[src/rtl/daq_mode_switcher.sv]
// Routes one of NUM_DAQ acquisition engines onto the shared ASIC control pins.
// A source change drains the active engine, then holds the pins safe for a guard interval.
module daq_mode_switcher #(
    parameter int NUM_DAQ       = 2,
    parameter int SEL_W         = $clog2(NUM_DAQ),
    parameter int GUARD_CYCLES  = 16,
    parameter int DRAIN_TIMEOUT = 1024
) (
    input  logic                   Clk,
    input  logic                   reset,
    input  logic [SEL_W-1:0]       DaqSelect,
    input  logic [4*NUM_DAQ-1:0]   Daq_PWR_ON,
    input  logic [NUM_DAQ-1:0]     Daq_RESET_B,
    input  logic [NUM_DAQ-1:0]     Daq_START_ACQ,
    input  logic [NUM_DAQ-1:0]     Daq_Busy,
    input  logic                   UsbAcqStart,
    output logic                   PWR_ON_A,
    output logic                   PWR_ON_D,
    output logic                   PWR_ON_ADC,
    output logic                   PWR_ON_DAC,
    output logic                   RESET_B,
    output logic                   START_ACQ,
    output logic [NUM_DAQ-1:0]     AcqStart,
    output logic [SEL_W-1:0]       ActiveDaq,
    output logic                   Switching,
    output logic                   SelectError,
    output logic                   DrainTimeout
);

    localparam int GW = (GUARD_CYCLES > 1) ? $clog2(GUARD_CYCLES) : 1;
    localparam int DW = (DRAIN_TIMEOUT > 1) ? $clog2(DRAIN_TIMEOUT) : 1;
    localparam logic [GW-1:0]    LP_GUARD_LAST = GW'(GUARD_CYCLES - 1);
    localparam logic [DW-1:0]    LP_DRAIN_LAST = DW'(DRAIN_TIMEOUT - 1);
    localparam logic [SEL_W:0]   LP_NUM        = (SEL_W + 1)'(NUM_DAQ);

    typedef enum logic [1:0] {ST_RUN, ST_DRAIN, ST_GUARD} state_t;

    state_t             r_state, w_state_next;
    logic [SEL_W-1:0]   r_target, r_active, w_active_next;
    logic [GW-1:0]      r_guard_cnt, w_guard_cnt_next;
    logic [DW-1:0]      r_drain_cnt, w_drain_cnt_next;
    logic               w_drain_to, w_busy, w_sel_ok, w_usb_ok;
    logic [3:0]         w_pwr [NUM_DAQ];
    logic [NUM_DAQ-1:0] w_acq_hot;

    logic [3:0]         r_pwr;
    logic               r_reset_b, r_start_acq, r_switching, r_sel_err, r_drain_to;
    logic [NUM_DAQ-1:0] r_acq_start;

    genvar gi;
    generate
        for (gi = 0; gi < NUM_DAQ; gi++) begin : g_src
            assign w_pwr[gi]     = Daq_PWR_ON[4*gi +: 4];
            assign w_acq_hot[gi] = w_usb_ok && (r_active == SEL_W'(gi));
        end
    endgenerate

    assign w_busy   = Daq_Busy[r_active];
    assign w_sel_ok = ({1'b0, DaqSelect} < LP_NUM);
    // A start only passes when this cycle and the next are both RUN, so none leaks into DRAIN.
    assign w_usb_ok = UsbAcqStart && (r_state == ST_RUN) && (w_state_next == ST_RUN);

    always_comb begin
        w_state_next     = r_state;
        w_active_next    = r_active;
        w_guard_cnt_next = r_guard_cnt;
        w_drain_cnt_next = r_drain_cnt;
        w_drain_to       = 1'b0;
        case (r_state)
            ST_RUN: begin
                if (r_target != r_active) begin
                    w_state_next     = ST_DRAIN;
                    w_drain_cnt_next = '0;
                end
            end
            ST_DRAIN: begin
                if (!w_busy || (r_drain_cnt == LP_DRAIN_LAST)) begin
                    w_drain_to       = w_busy;
                    w_active_next    = r_target;
                    w_guard_cnt_next = LP_GUARD_LAST;
                    w_state_next     = ST_GUARD;
                end else begin
                    w_drain_cnt_next = r_drain_cnt + 1'b1;
                end
            end
            ST_GUARD: begin
                // A retarget while guarding restarts the whole interval on the new source.
                if (r_target != r_active) begin
                    w_active_next    = r_target;
                    w_guard_cnt_next = LP_GUARD_LAST;
                end else if (r_guard_cnt == '0) begin
                    w_state_next     = ST_RUN;
                end else begin
                    w_guard_cnt_next = r_guard_cnt - 1'b1;
                end
            end
            default: begin
                w_state_next     = ST_GUARD;
                w_guard_cnt_next = LP_GUARD_LAST;
            end
        endcase
    end

    always_ff @(posedge Clk or posedge reset) begin
        if (reset) begin
            r_state     <= ST_GUARD;
            r_target    <= '0;
            r_active    <= '0;
            r_guard_cnt <= LP_GUARD_LAST;
            r_drain_cnt <= '0;
        end else begin
            r_state     <= w_state_next;
            r_active    <= w_active_next;
            r_guard_cnt <= w_guard_cnt_next;
            r_drain_cnt <= w_drain_cnt_next;
            if (w_sel_ok) begin
                r_target <= DaqSelect;
            end
        end
    end

    // Outputs are registered from the next state so they line up with the state register.
    always_ff @(posedge Clk or posedge reset) begin
        if (reset) begin
            r_pwr       <= '0;
            r_reset_b   <= 1'b0;
            r_start_acq <= 1'b0;
            r_acq_start <= '0;
            r_switching <= 1'b1;
            r_sel_err   <= 1'b0;
            r_drain_to  <= 1'b0;
        end else begin
            r_sel_err   <= !w_sel_ok;
            r_drain_to  <= w_drain_to;
            r_switching <= (w_state_next != ST_RUN);
            r_acq_start <= w_acq_hot;
            if (w_state_next == ST_GUARD) begin
                r_pwr       <= '0;
                r_reset_b   <= 1'b0;
                r_start_acq <= 1'b0;
            end else begin
                r_pwr       <= w_pwr[r_active];
                r_reset_b   <= Daq_RESET_B[r_active];
                r_start_acq <= Daq_START_ACQ[r_active];
            end
        end
    end

    assign PWR_ON_A     = r_pwr[0];
    assign PWR_ON_D     = r_pwr[1];
    assign PWR_ON_ADC   = r_pwr[2];
    assign PWR_ON_DAC   = r_pwr[3];
    assign RESET_B      = r_reset_b;
    assign START_ACQ    = r_start_acq;
    assign AcqStart     = r_acq_start;
    assign ActiveDaq    = r_active;
    assign Switching    = r_switching;
    assign SelectError  = r_sel_err;
    assign DrainTimeout = r_drain_to;

endmodule
[config.mk]
export PLATFORM = ihp-sg13g2
export DESIGN_NAME = daq_mode_switcher
export DESIGN_NICKNAME = d
export VERILOG_FILES = /design/src/rtl/daq_mode_switcher.sv
export SDC_FILE = /design/constraint.sdc
export NUM_CORES = 1
export LEC_CHECK = 0
export BUFFER_PORTS_ARGS = -buffer_cell sg13g2_buf_2
export CORE_UTILIZATION = 59
export DETAILED_ROUTE_END_ITERATION = 7
export PLACE_DENSITY_LB_ADDON = 0.08
export SETUP_SLACK_MARGIN = 0.02
export SKIP_CTS_REPAIR_TIMING = 1
export SYNTH_ARGS = -nofsm -noshare
export SYNTH_HDL_FRONTEND = slang
export SYNTH_SLANG_ARGS = --single-unit
export TNS_END_PERCENT = 30
[constraint.sdc]
create_clock -name Clk -period 2.75 [get_ports Clk]
set_clock_uncertainty 0.15 [all_clocks]
set_input_delay 0.275 -clock Clk [delete_from_list [all_inputs] [get_ports Clk]]
set_output_delay 0.275 -clock Clk [all_outputs]
set_load 0.05 [all_outputs]
=== After elaboration in Yosys (flattened, before gate mapping) ===
Index checks and enable logic that the tools add are counted.

* Word-level logic and storage cells: 72
* Bits of input ports: 18
* Bits in registers: 28

* Bitwise operators: 3
* Add/subtract/negate cells: 2
* Reduce and logical (&&, ||, !) cells: 15
* Magnitude comparators: 2
* Muxes and demuxes: 29
* Eq/ne operators: 10

{| class="wikitable"
|+ Operators by type and width
! cell !! count
|-
| 2-to-1 mux 4 bit || 7
|-
| 2-to-1 mux 10 bit || 2
|-
| one-hot mux 10 bit (2 select lines) || 1
|-
| 2-to-1 mux 1 bit || 12
|-
| one-hot mux 4 bit (3 select lines) || 1
|-
| adder 10 x 1 -> 10 bit, second input constant || 1
|-
| == test 10 bit, second input constant || 1
|-
| AND reduction 3 bit || 3
|-
| 2-to-1 mux 2 bit || 4
|-
| inequality test 2 bit, second input constant || 3
|-
| one-hot mux 2 bit (3 select lines) || 1
|-
| nonzero test 2 bit || 3
|-
| == test 2 bit, second input constant || 2
|-
| logical AND 1 bit || 4
|-
| logical NOT 2 bit || 2
|-
| logical NOT 4 bit || 1
|-
| subtractor 4 x 1 -> 4 bit, second input constant || 1
|-
| inequality test 3 bit, second input constant || 1
|-
| == test 2 x 1 -> 1 bit, second input constant || 1
|-
| greater-or-equal comparator 2 bit, second input constant || 1
|-
| less-than comparator 1 x 2 -> 1 bit, second input constant || 1
|-
| inequality test 2 x 1 -> 1 bit, second input constant || 1
|-
| NOT 1 bit || 2
|-
| NOT 1 -> 2 bit || 1
|-
| 4 further kinds || 4
|}

=== Logic depth before layout (Yosys ltp) ===
Gate-level depths: netlist (run 1).

* Depth after elaboration: 9
* Gate-level depth with buffers: 7

=== Least setup slack after synthesis (run 1) ===
Ideal clock, no wire load.

* Path kind: flip-flop to flip-flop
* From: register r_active (netlist: ActiveDaq)
* To: register r_drain_cnt[2]
* Setup time: 0.126 ns
* Slack: 1.395 ns
* Cell stages (with the launch flop): 8
* Buffers on the path: 3
* Arrival time: 1.079 ns
* Cell sequence: dfrbpq_1 buf_8 mux2_2 and2_1 buf_4 a21o_1 buf_4 o21ai_1

* Word-level cells in the longest chain between the ends: 6

{| class="wikitable"
|+ RTL lines
! what !! RTL line !! source
|-
| start, declared || 39 || <nowiki>logic [SEL_W-1:0] r_target, r_active, w_active_next;</nowiki>
|-
| start signal, assigned || 113 || <nowiki>r_active <= w_active_next;</nowiki>
|-
| 2-to-1 mux 1 bit (implied by the code) (2 in a row) || 58 || <nowiki>assign w_busy = Daq_Busy[r_active];</nowiki>
|-
| logical NOT 1 bit || 77 || <nowiki>if (!w_busy || (r_drain_cnt == LP_DRAIN_LAST)) begin</nowiki>
|-
| logical OR 1 bit || 77 ||
|-
| inequality test 2 bit (no line) || n/a ||
|-
| AND reduction 3 bit (no line) * || n/a ||
|-
| end signal, assigned || 115 || <nowiki>r_drain_cnt <= w_drain_cnt_next;</nowiki>
|-
| end, declared || 41 || <nowiki>logic [DW-1:0] r_drain_cnt, w_drain_cnt_next;</nowiki>
|}

Mark *: on every way between the ends. The rest lies on a longest branch, timed or not. The select of a mux whose other input is x is not followed.
A chain may end at the register's enable or synchronous reset.

=== Final worst setup path (run 1) ===
* From: register r_drain_cnt[1]
* To: register r_guard_cnt[1]

* Word-level cells in the longest chain between the ends: 4

{| class="wikitable"
|+ RTL lines
! what !! RTL line !! source
|-
| == test 10 bit || 77 ||
|-
| logical OR 1 bit || 77 ||
|-
| inequality test 2 bit (no line) || n/a ||
|-
| AND reduction 3 bit (no line) || n/a ||
|-
| end signal, assigned || 114 || <nowiki>r_guard_cnt <= w_guard_cnt_next;</nowiki>
|-
| end, declared || 40 || <nowiki>logic [GW-1:0] r_guard_cnt, w_guard_cnt_next;</nowiki>
|}

Every way passes these cells.

==> metrics.txt, run 1 <==
pin count of the biggest net entering global routing 9; I/O pin cnt 30; max-fanout violation count 0; cell-internal power 0.8702 mW; startpoint types flip-flop; # diodes 0; combinational fraction of design power 31.4%; Seq/Total Area, Yosys 53.36%; syn nets 172; clock tree sinks 28; ANT nets after route 0; Cell Count, Final, Fillers Out 187; Final min period 1.586 ns; 1st-pass router iterations 4; Critical Path AT 1.52 ns; number of buffers created by CTS 5; first-pass GRT wire length 6710 um; Placer Congestion 0.4974; largest area contributor in the netlist dfrbpq_1; Die Height 101.0 um; CP Capture Type flip-flop; Residual DRC 0; Port Buffers 28; initial drt markers 40; multi-input logic area 979.8 um^2; DP HPWL 3270 um; RSZ-0062 raised after global routing no; switch share 30.75%; status complete, no violations; WS Path Type flip-flop to flip-flop; Final TNS setup 0 ns; fin crit share 57.68%; die width 101.0 um; Setup-failing EPs final 0; starting density of the core 61.29%; slew margin rel. 85.57%; LEAKAGE 97.64 nW; Fin. Hold Viols 0; DRT Wirelength 4059 um; Cell Area, Placed 2758 um^2; htree depth 2; grt ovf 0; HP Class input pin to flip-flop; Worst-Margin Slew 0.3619 ns; switching power 0.3864 mW; Post-Syn Area 2571 um^2; max-cap violations 0; # Taps 0; Worst VDD drop 3.268 mV; ratio of cells with drive above 1 in the final layout 18.72%; worst path cell trace and2_1 -> nand3_1 -> a221oi_1 -> buf_1 -> a22oi_1; top_reg_cell synth dfrbpq_1; PwrDens 445.7 nW/um^2; core box area 4195 um^2; clock group share of total power 8.8%; Fmax 0.6304 GHz; most common cell in the netlist dfrbpq_1; WP data required 2.68 ns; top cells by count, synth dfrbpq_1, inv_1, a21oi_1; Design Area, Final 2820 um^2; synthesized area per cell 16.69 um^2; Cells after Synth 154; vias in the first global route 1105; FF+latch count, synth 28; CTS max path bufs 2; total global-route track usage 5.737%; WL per Instance 21.71 um; Crit path buffers/inverters 1; Fillers 221; largest fanout on the critical path 8; Crit path largest cell delay 0.35 ns; Root Driver buf_2; row cnt 17; Via density 5.995; routed vias 1121; Clock Latency Late Sink 0.20 ns; family with the most delay on the worst path simple AND/OR/NAND/NOR gates; NumNets Final 207; CTS tree built; share of the synthesized area in the top cell type 53.36%; initial antenna violation count 0; largest cells by area after synthesis dfrbpq_1, a21oi_1, o21ai_1; die area 10200 um^2; Ys Warns 1; Worst path slowest cell a221oi_1; Placed Instances 181; sequential fraction of design power 59.8%; Register Area 1372 um^2; Slew Viols, Final 0; post-synthesis cell type count 25; Worst-path clk slew 0.07 ns; area delta synth->final 9.668%
[worst min-delay path, stage by stage]
cell and delay (ns):
buf_2 0.06, nand2_1 0.03, nor3_1 0.03
[logic make-up (layout without fill, tap and decap cells)]
kind of cell / Yosys count / in the layout / share of synthesized area [%]
flip-flops: 28 / 28 / 53.36
other: 1 / 1 / 0.2823
AND/OR/NAND/NOR: 61 / 61 / 21.95
AO/OA/AOI/OAI: 35 / 35 / 13.54
multiplexers: 2 / 2 / 1.482
XOR/XNOR: 2 / 2 / 1.129
buffers and inverters: 25 / 58 / 8.257
[routing by layer]
metal,vias up,wire length [um],GRT usage [%]
Metal5,-,0,0
Metal4,0,41,0
Metal3,19,1691,8.814
Metal2,494,2327,14.98
Metal1,608,-,-
[power by group through the flow]
stage	logic (mW)	clock network (mW)	registers (mW)
6_report	0.394	0.111	0.752
4_1_cts	0.395	0.113	0.752
3_5_place_dp	0.393	0	0.765
2_1_floorplan	0.262	0	0.823
5_1_grt	0.435	0.129	0.761
3_3_place_gp	0.383	0	0.759
[final cells by class]
class / count / share of cell area [%]
Inverter: 16 / 3.089
Clock buffer: 5 / 1.609
Tie cell: 1 / 0.2574
Timing Repair Buffer: 37 / 11.65
Sequential cell: 28 / 48.65
Multi-Input combinational cell: 100 / 34.75
[path summary, 6_finish.rpt]
path / from / endpoint / slack (ns) / depth (start not counted)
worst max-delay path: r_drain_cnt[1]$_DFFE_PP0P_ / r_guard_cnt[1]$_DFFE_PP1P_ / 1.16 / 5
worst min-delay path: UsbAcqStart / AcqStart[0]$_DFF_PP0_ / 0.07 / 3
worst max register to register: r_drain_cnt[1]$_DFFE_PP0P_ / r_guard_cnt[1]$_DFFE_PP1P_ / 1.16 / 5
worst min register to register: r_drain_cnt[5]$_DFFE_PP0P_ / r_drain_cnt[5]$_DFFE_PP0P_ / 0.15 / 2
max in group asynchronous: reset / r_target$_DFF_PP0_ / 1.77 / 4
min in group asynchronous: reset / r_guard_cnt[0]$_DFFE_PP1P_ / 0.28 / 2
[flip-flops by register name (all words and copies together), names as in the netlist]
register and flops:
r_drain_cnt 10, r_guard_cnt 4, r_pwr 4, AcqStart 2
r_state 2, ActiveDaq 1, DrainTimeout 1, RESET_B 1
START_ACQ 1, Switching 1, r_target 1
[per-stage QoR]
stage	power, mW	hold slack [ns]	worst slack [ns]	util (%)
after floorplan	1.085	0.1100	1.395	-
after global placement	1.142	0.1301	1.232	65.74
after detailed placement	1.158	0.1349	1.160	65.74
after CTS	1.261	0.001913	1.160	66.83
after global routing	1.325	0.03922	1.033	67.21
final	1.257	0.06947	1.164	67.21
[layout by cell type (no fill, tap or decap)]
cell | netlist | final
nand3_1 | 5 | 5
nor2_1 | 12 | 12
a21oi_1 | 14 | 14
nor3_1 | 2 | 2
dlygate4sd3_1 | 0 | 1
buf_2 | 0 | 33
and4_2 | 1 | 1
and4_1 | 4 | 4
a22oi_1 | 4 | 4
a221oi_1 | 3 | 3
xor2_1 | 2 | 2
nand3b_1 | 2 | 2
mux2_1 | 1 | 1
inv_1 | 16 | 16
buf_1 | 2 | 8
dfrbpq_1 | 28 | 28
and2_1 | 8 | 8
a21o_1 | 2 | 2
o21ai_1 | 12 | 12
mux2_2 | 1 | 1
nand2_1 | 10 | 10
nand4_1 | 4 | 4
and3_1 | 2 | 2
tielo | 1 | 1
nor2b_1 | 11 | 11
No activity file was read; power rests on OpenSTA's default activity.
==> run 2, diff against run 1 <==
--- a/config.mk
+++ b/config.mk
@@ -6,7 +6,7 @@
 export NUM_CORES = 1
 export LEC_CHECK = 0
 export BUFFER_PORTS_ARGS = -buffer_cell sg13g2_buf_2
-export CORE_UTILIZATION = 59
+export CORE_UTILIZATION = 55
 export DETAILED_ROUTE_END_ITERATION = 7
 export PLACE_DENSITY_LB_ADDON = 0.08
 export SETUP_SLACK_MARGIN = 0.02
==> constraint.sdc (replaced) <==
create_clock -name Clk -period 1.6 [get_ports Clk]
set_clock_uncertainty 0.15 [all_clocks]
set_input_delay 0.16 -clock Clk [delete_from_list [all_inputs] [get_ports Clk]]
set_output_delay 0.16 -clock Clk [all_outputs]
set_load 0.05 [all_outputs]
==> metrics.txt, run 2 (synthesis gave the netlist of run 1 again) <==
status complete, no violations; cell-internal power 1.513 mW; pin count of the biggest net entering global routing 9; startpoint types flip-flop; sequential fraction of design power 59.3%; Setup-failing EPs final 0; area delta synth->final 14.68%; PwrDens 742.0 nW/um^2; HP Class input pin to flip-flop; initial antenna violation count 0; Worst path slowest cell dfrbpq_1; Via density 5.913; row cnt 17; Worst-Margin Slew 0.3468 ns; initial drt markers 57; htree depth 2; post-layout util 67.79%; Fin. Hold Viols 0; Worst-path clk slew 0.07 ns; WL per Instance 21.99 um; Port Buffers 28; first-pass GRT wire length 6811 um; worst setup margin 0.2185 ns; Crit path buffers/inverters 1; Worst VDD drop 5.514 mV; LEAKAGE 105.0 nW; total global-route track usage 5.834%; die area 10690 um^2; ANT nets after route 0; core box area 4349 um^2; slew margin rel. 86.17%; Pwr Total 2.188 mW; Crit path largest cell delay 0.24 ns; max reg flops 10; RSZ-0062 raised after global routing no; biggest regs r_drain_cnt x10, r_guard_cnt x4, r_pwr x4; largest fanout on the critical path 6; Final min period 1.381 ns; Clock Latency Late Sink 0.21 ns; switch share 30.83%; CTS tree built; clock group share of total power 8.7%; Slew Viols, Final 0; ratio of cells with drive above 1 in the final layout 17.86%; family with the most delay on the worst path simple AND/OR/NAND/NOR gates; most frequent cells in the layout buf_2, dfrbpq_1, inv_1; DRT Wirelength 4310 um; Top reg by flops r_drain_cnt; max-fanout violation count 0; 1st-pass router iterations 4; worst path cell trace and4_2 -> nand3_1 -> a221oi_1 -> buf_1 -> nor2_1; # Taps 0; Root Driver buf_2; switching power 0.6745 mW; Die Height 103.4 um; # diodes 0; Fillers 204; CTS max path bufs 2; grt ovf 0; WP data required 1.54 ns; R2R Setup Slk 0.22 ns; Cell Area, Placed 2772 um^2; Placer Congestion 0.4392; combinational fraction of design power 32.0%; fin crit share 86.34%; NumNets Final 216; starting density of the core 59.12%; vias in the first global route 1132; die width 103.4 um; I/O pin cnt 30; max-cap violations 0; WS Path Type flip-flop to flip-flop; Setup WS pre-CTS 0.2488 ns; Final TNS setup 0 ns; commonest non-fill, non-tap cell in the layout buf_2; CP Capture Type flip-flop; clock tree sinks 28; Residual DRC 0; routed vias 1159; Fmax 0.7239 GHz; number of buffers created by CTS 5; Design Area, Final 2948 um^2; Critical Path AT 1.32 ns; DP HPWL 3303 um
-- run 2: worst reg2reg max path, delay by kind of cell (launching register included) --
kind	cells	stage delay (ns)
AO/OA/AOI/OAI	1	0.22
flip-flops	1	0.24
buffers and inverters	1	0.17
AND/OR/NAND/NOR	3	0.49
-- run 2: final cells by class --
| cell class | instances | area [um^2] | share of cell area (%) |
|---|---|---|---|
| sequential | 28 | 1372 | 46.52 |
| multi-input combinational | 100 | 979.8 | 33.23 |
| timing repair buffer | 46 | 457.2 | 15.51 |
| inverter | 16 | 87.09 | 2.954 |
| clock buffer | 5 | 45.36 | 1.538 |
| tie | 1 | 7.258 | 0.2462 |
-- run 2: per-layer routing --
layer,part of all wire (%),vias to the layer above,routed length [um],GRT usage (%)
Metal1,-,630,-,-
Metal3,41,28,1748,8.591
Metal2,56,501,2431,15.68
Metal4,3.0,0,130,0
Metal5,0,-,0,0
-- run 2: stage by stage --
step	std cells	hold slack, ns
2_1_floorplan	154	0.04223
3_3_place_gp	183	0.1057
3_5_place_dp	183	0.1065
4_1_cts	188	-0.1226
5_1_grt	196	0.01110
6_report	196	0.02866
-- run 2: power groups by stage --
stage | clock, mW | combinational [mW] | sequential (mW)
finish | 0.190 | 0.701 | 1.30
detailed placement | 0 | 0.684 | 1.32
global route | 0.223 | 0.776 | 1.31
global placement | 0 | 0.668 | 1.31
floorplan | 0 | 0.450 | 1.41
CTS | 0.198 | 0.691 | 1.30
-- run 2: final timing paths --
kind                                            start                    endpoint  cells past startpoint
setup / recovery           r_drain_cnt[2]$_DFFE_PP0P_          r_pwr[3]$_DFF_PP0_                      5
hold / removal                          Daq_PWR_ON[2]          r_pwr[2]$_DFF_PP0_                      4
setup reg to reg           r_drain_cnt[2]$_DFFE_PP0P_          r_pwr[3]$_DFF_PP0_                      5
hold reg to reg            r_drain_cnt[5]$_DFFE_PP0P_  r_drain_cnt[5]$_DFFE_PP0P_                      2
max in group asynchronous                       reset         Switching$_DFF_PP1_                      3
min in group asynchronous                       reset  r_drain_cnt[5]$_DFFE_PP0P_                      2
